### src/rtl/phase_comp.sv
// Frame-rotating phase compensator: ping-pong buffers FFT_LEN-sample frames and replays each one circularly rotated by a per-frame offset.
// Optional start-of-frame output is enabled by defining PHASECOMP_SOF_EN.
module phase_comp #(
  parameter int WIDTH   = 16,
  parameter int FFT_LEN = 32,
  parameter int DEC_FAC = 24
) (
  input  logic             clk,
  input  logic             rst,
  input  logic             en,
  input  logic [WIDTH-1:0] din,
  output logic             vout,
`ifdef PHASECOMP_SOF_EN
  output logic             sof,
`endif
  output logic [WIDTH-1:0] dout
);

  localparam int AW = $clog2(FFT_LEN);
  localparam logic [AW-1:0] LAST = AW'(FFT_LEN - 1);
  localparam logic [AW-1:0] DEC  = AW'(DEC_FAC);

  logic [WIDTH-1:0] bank_q [2][FFT_LEN];
  logic [AW-1:0]    ctr_q, shift_q;
  logic             wbank_q, primed_q, vout_q;
  logic [WIDTH-1:0] dout_q;

  logic [AW-1:0] ctr_d, shift_d, rd_addr;
  assign ctr_d   = ctr_q + AW'(1);
  assign shift_d = shift_q + DEC;
  assign rd_addr = ctr_q + shift_q;

  // Bank storage carries no reset; the primed flag keeps unwritten data off the output.
  always_ff @(posedge clk) begin
    if (!rst && en) bank_q[wbank_q][ctr_q] <= din;
  end

  always_ff @(posedge clk) begin
    if (rst) begin
      ctr_q    <= '0;
      shift_q  <= '0;
      wbank_q  <= 1'b0;
      primed_q <= 1'b0;
      vout_q   <= 1'b0;
      dout_q   <= '0;
    end else begin
      vout_q <= en & primed_q;
      if (en) begin
        if (primed_q) dout_q <= bank_q[~wbank_q][rd_addr];
        ctr_q <= ctr_d;
        if (ctr_q == LAST) begin
          wbank_q  <= ~wbank_q;
          primed_q <= 1'b1;
          // The first frame boundary starts readout of frame 0, which keeps shift 0.
          if (primed_q) shift_q <= shift_d;
        end
      end
    end
  end

  assign vout = vout_q;
  assign dout = dout_q;

`ifdef PHASECOMP_SOF_EN
  logic sof_q;
  always_ff @(posedge clk) begin
    if (rst) sof_q <= 1'b0;
    else     sof_q <= en & primed_q & (ctr_q == '0);
  end
  assign sof = sof_q;
`endif

endmodule

### config.mk
export PLATFORM = asap7
export DESIGN_NAME = phase_comp
export DESIGN_NICKNAME = d
export VERILOG_FILES = /design/src/rtl/phase_comp.sv
export SDC_FILE = /design/constraint.sdc
export NUM_CORES = 1
export LEC_CHECK = 0
export CAP_MARGIN = 40
export CELL_PAD_IN_SITES_DETAIL_PLACEMENT = 1
export CELL_PAD_IN_SITES_GLOBAL_PLACEMENT = 1
export CORE_MARGIN = 2
export CORE_UTILIZATION = 45
export CORNER = BC
export CTS_BUF_LIST = BUFx2_ASAP7_75t_R BUFx4_ASAP7_75t_R BUFx8_ASAP7_75t_R
export CTS_CLUSTER_SIZE = 16
export DETAILED_ROUTE_END_ITERATION = 6
export DONT_BUFFER_PORTS = 1
export PLACE_DENSITY = 0.82
export SYNTH_ARGS = -nofsm -noshare
export SYNTH_HDL_FRONTEND = slang
export SYNTH_SLANG_ARGS = --single-unit
### constraint.sdc
# times in ps, capacitances in fF
create_clock -name clk -period 235 [get_ports clk]
set_clock_uncertainty 10 [all_clocks]
set_input_delay 47 -clock clk [delete_from_list [all_inputs] [get_ports clk]]
set_output_delay 47 -clock clk [all_outputs]
set_load 1 [all_outputs]
==> results of run 1 <==
[registers in the layout, summed over array words and instances, names as in the netlist]
register / cells
vout: 1
ctr_q: 5
bank_q: 1024
shift_q: 2
wbank_q: 1
dout: 16
primed_q: 1
[cells by family (layout without fill, tap and decap cells)]
logic type,Yosys count,count (layout),synth area share [%]
AO/OA/AOI/OAI,1815,1815,26.4
flip-flops,1050,1050,44.8
AND/OR/NAND/NOR,1680,1681,21.8
buffers and inverters,662,869,6.71
XOR/XNOR,10,10,0.235
[critical path: cells and delay by family, from the launching register on]
family | cells | cell delay [ps]
buffers and inverters | 4 | 68
DFF | 1 | 53
AOI/OAI and AO/OA | 6 | 125
[layout make-up]
type	instances	area, um^2
Timing Repair Buffer	501	65.7
Multi-Input combinational cell	3506	334
Fill cell	9384	746
Sequential cell	1050	306
Clock inverter	17	2.48
Inverter	156	6.98
Tap cell	358	10.4
Clock buffer	195	29.1
[metrics by stage]
step	std cells	setup TNS, ps	hold slack [ps]
6_report	5783	-13853	6.38
3_5_place_dp	5451	-11157	31.3
4_1_cts	5724	-7549	0.0521
2_1_floorplan	5217	-3.19	28.8
3_3_place_gp	5451	-9497	30.7
5_1_grt	5783	-16267	-1.08
[power by group]
part,total (W),switching [W],internal [W]
registers,0.00729,0.000184,0.00711
clock network,0.00564,0.00253,0.00311
logic,0.00182,0.000861,0.000959
total,0.0148,0.00357,0.0112
[repair_timing]
action                                  in CTS  in global routing
endpoints found under the setup margin     895                895
setup buffers                               18                 17
gates cloned                                 9                 10
hold buffers                                34                 15
pin swaps                                   31                 28
hold endpoints to repair                  1029                 75
[per-layer routing]
| layer | GRT usage (%) | vias to the layer above | share of wire (%) |
|---|---|---|---|
| M7 | 0 | - | 0 |
| M4 | 3.16 | 311 | 12 |
| M5 | 2.19 | 7 | 2.9 |
| M6 | 0 | 0 | 0.055 |
| M3 | 23.0 | 2911 | 48 |
| M1 | - | 17916 | - |
| M2 | 26.3 | 27443 | 37 |
[cell usage in the layout, fill, tap and decap left out, drive strengths merged, types with 28 or more instances in the layout]
master,instances
NAND2,215
DFFHQN,1050
OA211,149
AO221,32
AO21,1208
OR3,92
INV,169
OAI21,62
OA222,32
OR4,28
AO32,66
OAI22,52
OA21,139
AND2,222
NOR2,1065
BUF,696
[worst max-delay path by stage]
stage                          start                    end  slack [ps]  depth (start not counted)
2_1_floorplan  ctr_q[1]$_SDFFE_PP0P_   dout[5]$_SDFFE_PP0P_          -2                          9
3_3_place_gp   ctr_q[0]$_SDFFE_PP0P_   dout[1]$_SDFFE_PP0P_         -42                          9
3_5_place_dp   ctr_q[1]$_SDFFE_PP0P_  dout[10]$_SDFFE_PP0P_         -43                          8
4_1_cts        ctr_q[1]$_SDFFE_PP0P_   dout[8]$_SDFFE_PP0P_         -37                         10
5_1_grt        ctr_q[1]$_SDFFE_PP0P_  dout[10]$_SDFFE_PP0P_         -56                         10
6_report       ctr_q[1]$_SDFFE_PP0P_  dout[10]$_SDFFE_PP0P_         -55                         10
==> flow_summary.toml, run 1 <==
[outcome]
status = "finished with violations"
violations = "negative setup slack"

[setup_path]
crit_fanout = 27
crit_type = "flip-flop to flip-flop"
slowest_delay_ps = 53
r2r-end = "dout[10]$_SDFFE_PP0P_"
worstRegToRegCells = 10
cp.arrival_ps = 353
path_cells = "BUFx6f, INVx5, BUFx10, BUFx6f, AO21x1, OA22x2, OA211x2, OAI21x1, AO32x1, AO32x1"
setup.worst_path.start_class = "flip-flop"
r2r_start = "ctr_q[1]$_SDFFE_PP0P_"
ff2ff_setup_slack_ps = -55
cp.required_ps = 298
slowest_stage = "DFFHQNx3"
end_kind = "flip-flop"

[global_routing]
grt_pass1_vias = 43541
grt-ovfl-total = 0
grt_max_degree = 65
track_usage_pct = 11.2
grt_pass1_wl_mm = 26.2

[final_layout]
diodes = 0
nets = 5351
drive_above_1_share_pct = 25.7
area_growth_syn_to_layout_pct = 10.5
finalInstanceArea_um2 = 755
utilization_pct = 50.3

[cts]
cts_tree = "built"
cts_root_buf = "BUFx8"
htreeDepth = 3
worstSkewPairLatency_ps = 83
cts_made_buffers = 117
cts.sinks = 1050
cts_buffer_depth = 3
clk_pin_slew_ps = 12

[sta]
hold_violations = 0
maxSlewViolCount = 0
final.setup.worst_slack_ps = -55.4
min_period_over_period_pct = 124
rsz0062_at_grt = "yes"
fmax_mhz = 3440
setup_viol = 904
slew_headroom_pct = 6.40
timing.final.crit_period_ps = 290
worst_pin_slew_ps = 300

[synthesis]
synth-seq-cells = 1050
yosys_warnings = 1
synth_nets = 5236
synth_cell_types = 37
synth_common_cells = "AO21x1, NOR2x1, DFFHQNx1"
post-synth-top-count-cell = "AO21x1"
synth_top_cell_area_share_pct = 44.8
yosys.area.top_type = "DFFHQNx1"
ys_seq_area_share_pct = 44.8
netlist_area_um2 = 683
syn_area_per_cell_um2 = 0.131
synth.area.top_cells = "DFFHQNx1, AO21x1, NOR2x1"
synthCells = 5217
ys.flop_type = "DFFHQNx1"
synth_async_sr_flop_share_pct = 0

[routing]
drtIter0Drc = 1295
routed-wl-m4_mm = 2.19
drc = 0
drt-vias-per-instance = 8.40
wl_per_cell_um = 3.17
detail_route.first_pass.iterations = 6
wirelength_m2_mm = 6.81
vias = 48588
wl_m3_mm = 8.81
final_antenna_net_count = 0
wl_mm = 18.3

[placed_design]
portBuffers = 0
gp_congestion = 0.606
place_ws_ps = -43.0
dp_hpwl_mm = 11.8
postPlaceCellArea_um2 = 700

[die]
fp-row-count = 143
ios = 36
fp.dieW_um = 43.0
core_um2 = 1500
start_util_pct = 45.5
dieArea_um2 = 1840
die_h_um = 43.0

[run]
cap_viol_max_count = 0

[pwr]
power.density_nw_per_um2 = 19500
ir_worst_vdd_v = 0.00749
p_total_w = 0.0148
p_leak_nw = 530

[hold_path]
hold_path_class = "input pin to flip-flop"
hp-start = "din[8]"
min_to = "bank_q[0][264]$_DFFE_PP_"
hold_path_depth = 2
Power figures use the tool's default switching activity.
==> inputs of run 2 (changes only) <==
--- a/config.mk
+++ b/config.mk
@@ -6,8 +6,6 @@
 export NUM_CORES = 1
 export LEC_CHECK = 0
 export CAP_MARGIN = 40
-export CELL_PAD_IN_SITES_DETAIL_PLACEMENT = 1
-export CELL_PAD_IN_SITES_GLOBAL_PLACEMENT = 1
 export CORE_MARGIN = 2
 export CORE_UTILIZATION = 45
 export CORNER = BC
@@ -15,7 +13,7 @@
 export CTS_CLUSTER_SIZE = 16
 export DETAILED_ROUTE_END_ITERATION = 6
 export DONT_BUFFER_PORTS = 1
-export PLACE_DENSITY = 0.82
+export PLACE_DENSITY = 0.7
 export SYNTH_ARGS = -nofsm -noshare
 export SYNTH_HDL_FRONTEND = slang
 export SYNTH_SLANG_ARGS = --single-unit
==> run 2 against run 1 <==
Compared with the run above:
- the flow still finishes with violations (negative setup slack)
- via count is 0.79% higher
- worst hold slack better by 3.3 ps
- largest cell class unchanged
- global-route usage down 0.49 points
- largest power group unchanged
- worst setup slack better by 12 ps
- cell area grew 3.1%
- final cell count is 1.5% higher
- clock power about the same
- sequential power about the same
- register-to-register slack gained 12 ps
==> flow_summary.toml, run 2 (synthesis gave the netlist of run 1 again) <==
[outcome]
status = "finished with violations"
violations = "negative setup slack"

[final_layout]
nets = 5436
diodes = 0
area_growth_syn_to_layout_pct = 14.0
largest_register_ffs = 1024
final_common_cell = "AO21x1"
drive_above_1_share_pct = 29.3
fillers = 6918
regMostFlops = "bank_q"
layout_common_cells = "AO21x1, DFFHQNx1, NOR2x1"

[die]
start_util_pct = 45.5
ios = 36
fp.dieW_um = 43.0
dieArea_um2 = 1840
fp-row-count = 143
die_h_um = 43.0
core_um2 = 1500

[cts]
cts_made_buffers = 118
cts_root_buf = "BUFx8"
htreeDepth = 3
clk_pin_slew_ps = 13
worstSkewPairLatency_ps = 81
cts_tree = "built"
cts_buffer_depth = 3
cts.sinks = 1050

[setup_path]
ff2ff_setup_slack_ps = -43
crit_fanout = 27
cp.arrival_ps = 335
cp.required_ps = 292
r2r_start = "ctr_q[1]$_SDFFE_PP0P_"
crit_start = "ctr_q[1]$_SDFFE_PP0P_"
end_kind = "flip-flop"
crit_type = "flip-flop to flip-flop"
setup.worst_path.start_class = "flip-flop"

[hold_path]
hold_path_class = "input pin to flip-flop"
hp-start = "din[1]"

[routing]
wl_mm = 17.9
drt-vias-per-instance = 8.35
detail_route.first_pass.iterations = 4
drc = 0
final_antenna_net_count = 0
drtIter0Drc = 1328
wl_per_cell_um = 3.05
vias = 48974

[sta]
maxSlewViolCount = 0
timing.final.crit_period_ps = 278
hold_violations = 0
setup_viol = 929
final.setup.worst_slack_ps = -43.1
worst_pin_slew_ps = 216
rsz0062_at_grt = "yes"
min_period_over_period_pct = 118
slew_headroom_pct = 32.5
fmax_mhz = 3600

[global_routing]
grt_max_degree = 66
grt-ovfl-total = 0
grt_pass1_wl_mm = 25.0
track_usage_pct = 10.8
grt_pass1_vias = 41031

[placed_design]
portBuffers = 0
gp_congestion = 0.597
place_ws_ps = -51.9
dp_hpwl_mm = 10.8

[run]
cap_viol_max_count = 0

[pwr]
p_leak_nw = 568
power.density_nw_per_um2 = 19000
ir_worst_vdd_v = 0.00874
p_total_w = 0.0148
-- run 2: per-layer routing --
metal | track usage, % | wire length, um | part of all wire, %
M7 | 0 | 0 | 0
M6 | 0 | 4 | 0.022
M3 | 21.4 | 8400 | 47
M2 | 26.2 | 6760 | 38
M4 | 2.66 | 2290 | 13
M5 | 2.00 | 441 | 2.5
-- run 2: through the flow --
step / util (%) / cell area [um^2] / hold slack [ps] / setup TNS, ps / instances
3_3_place_gp: 46.6 / 699 / 31.0 / -9302 / 5450
3_5_place_dp: 46.6 / 699 / 31.9 / -10082 / 5450
4_1_cts: 49.8 / 747 / 2.70 / -10539 / 5756
5_1_grt: 51.8 / 778 / 0.664 / -17456 / 5867
6_report: 51.8 / 778 / 9.64 / -16289 / 5867
2_1_floorplan: - / 683 / 28.8 / -3.19 / 5217
-- run 2: final cells by class --
| cell class | instances | area (um^2) | share of cell area (%) |
|---|---|---|---|
| clock buffers | 195 | 29.6 | 3.81 |
| inverters | 156 | 7.04 | 0.905 |
| multi-input cells | 3506 | 343 | 44.0 |
| repair inverters | 1 | 0.0875 | 0.0112 |
| clock inverters | 17 | 1.55 | 0.199 |
| flip-flops and latches | 1050 | 306 | 39.4 |
| repair buffers | 584 | 80.6 | 10.4 |
| well taps | 358 | 10.4 | 1.34 |
-- run 2: worst paths after layout --
check | end | depth (start not counted)
worst max register to register | dout[9]$_SDFFE_PP0P_ | 10
worst min-delay path | bank_q[1][273]$_DFFE_PP_ | 4
worst min register to register | primed_q$_SDFFE_PP0P_ | 1
worst max-delay path | dout[9]$_SDFFE_PP0P_ | 10
-- run 2: worst max-delay path, stage by stage, from the launching register on --
cell and delay [ps]:
DFFHQNx3 51, BUFx6f 20, BUFx12f 15, BUFx6f 19
AND2x2 22, AO21x1 19, OA21x2 20, OAI21x1 6
AO32x1 24, AO32x1 26, AO32x1 20
-- run 2: timing repair --
action | CTS | global route
endpoints found under the hold margin | 939 | 26
pin swaps | 26 | 42
hold buffers | 27 | 12
setup endpoints to repair | 865 | 1021
setup buffers | 29 | 33
gates resized for setup | 187 | 319
gates cloned | 39 | 50
-- run 2: power by group --
| group | internal [W] | switching, W | total, W |
|---|---|---|---|
| Sequential | 0.00711 | 0.000186 | 0.00729 |
| Combinational | 0.000988 | 0.000859 | 0.00185 |
| Clock | 0.00316 | 0.00249 | 0.00565 |
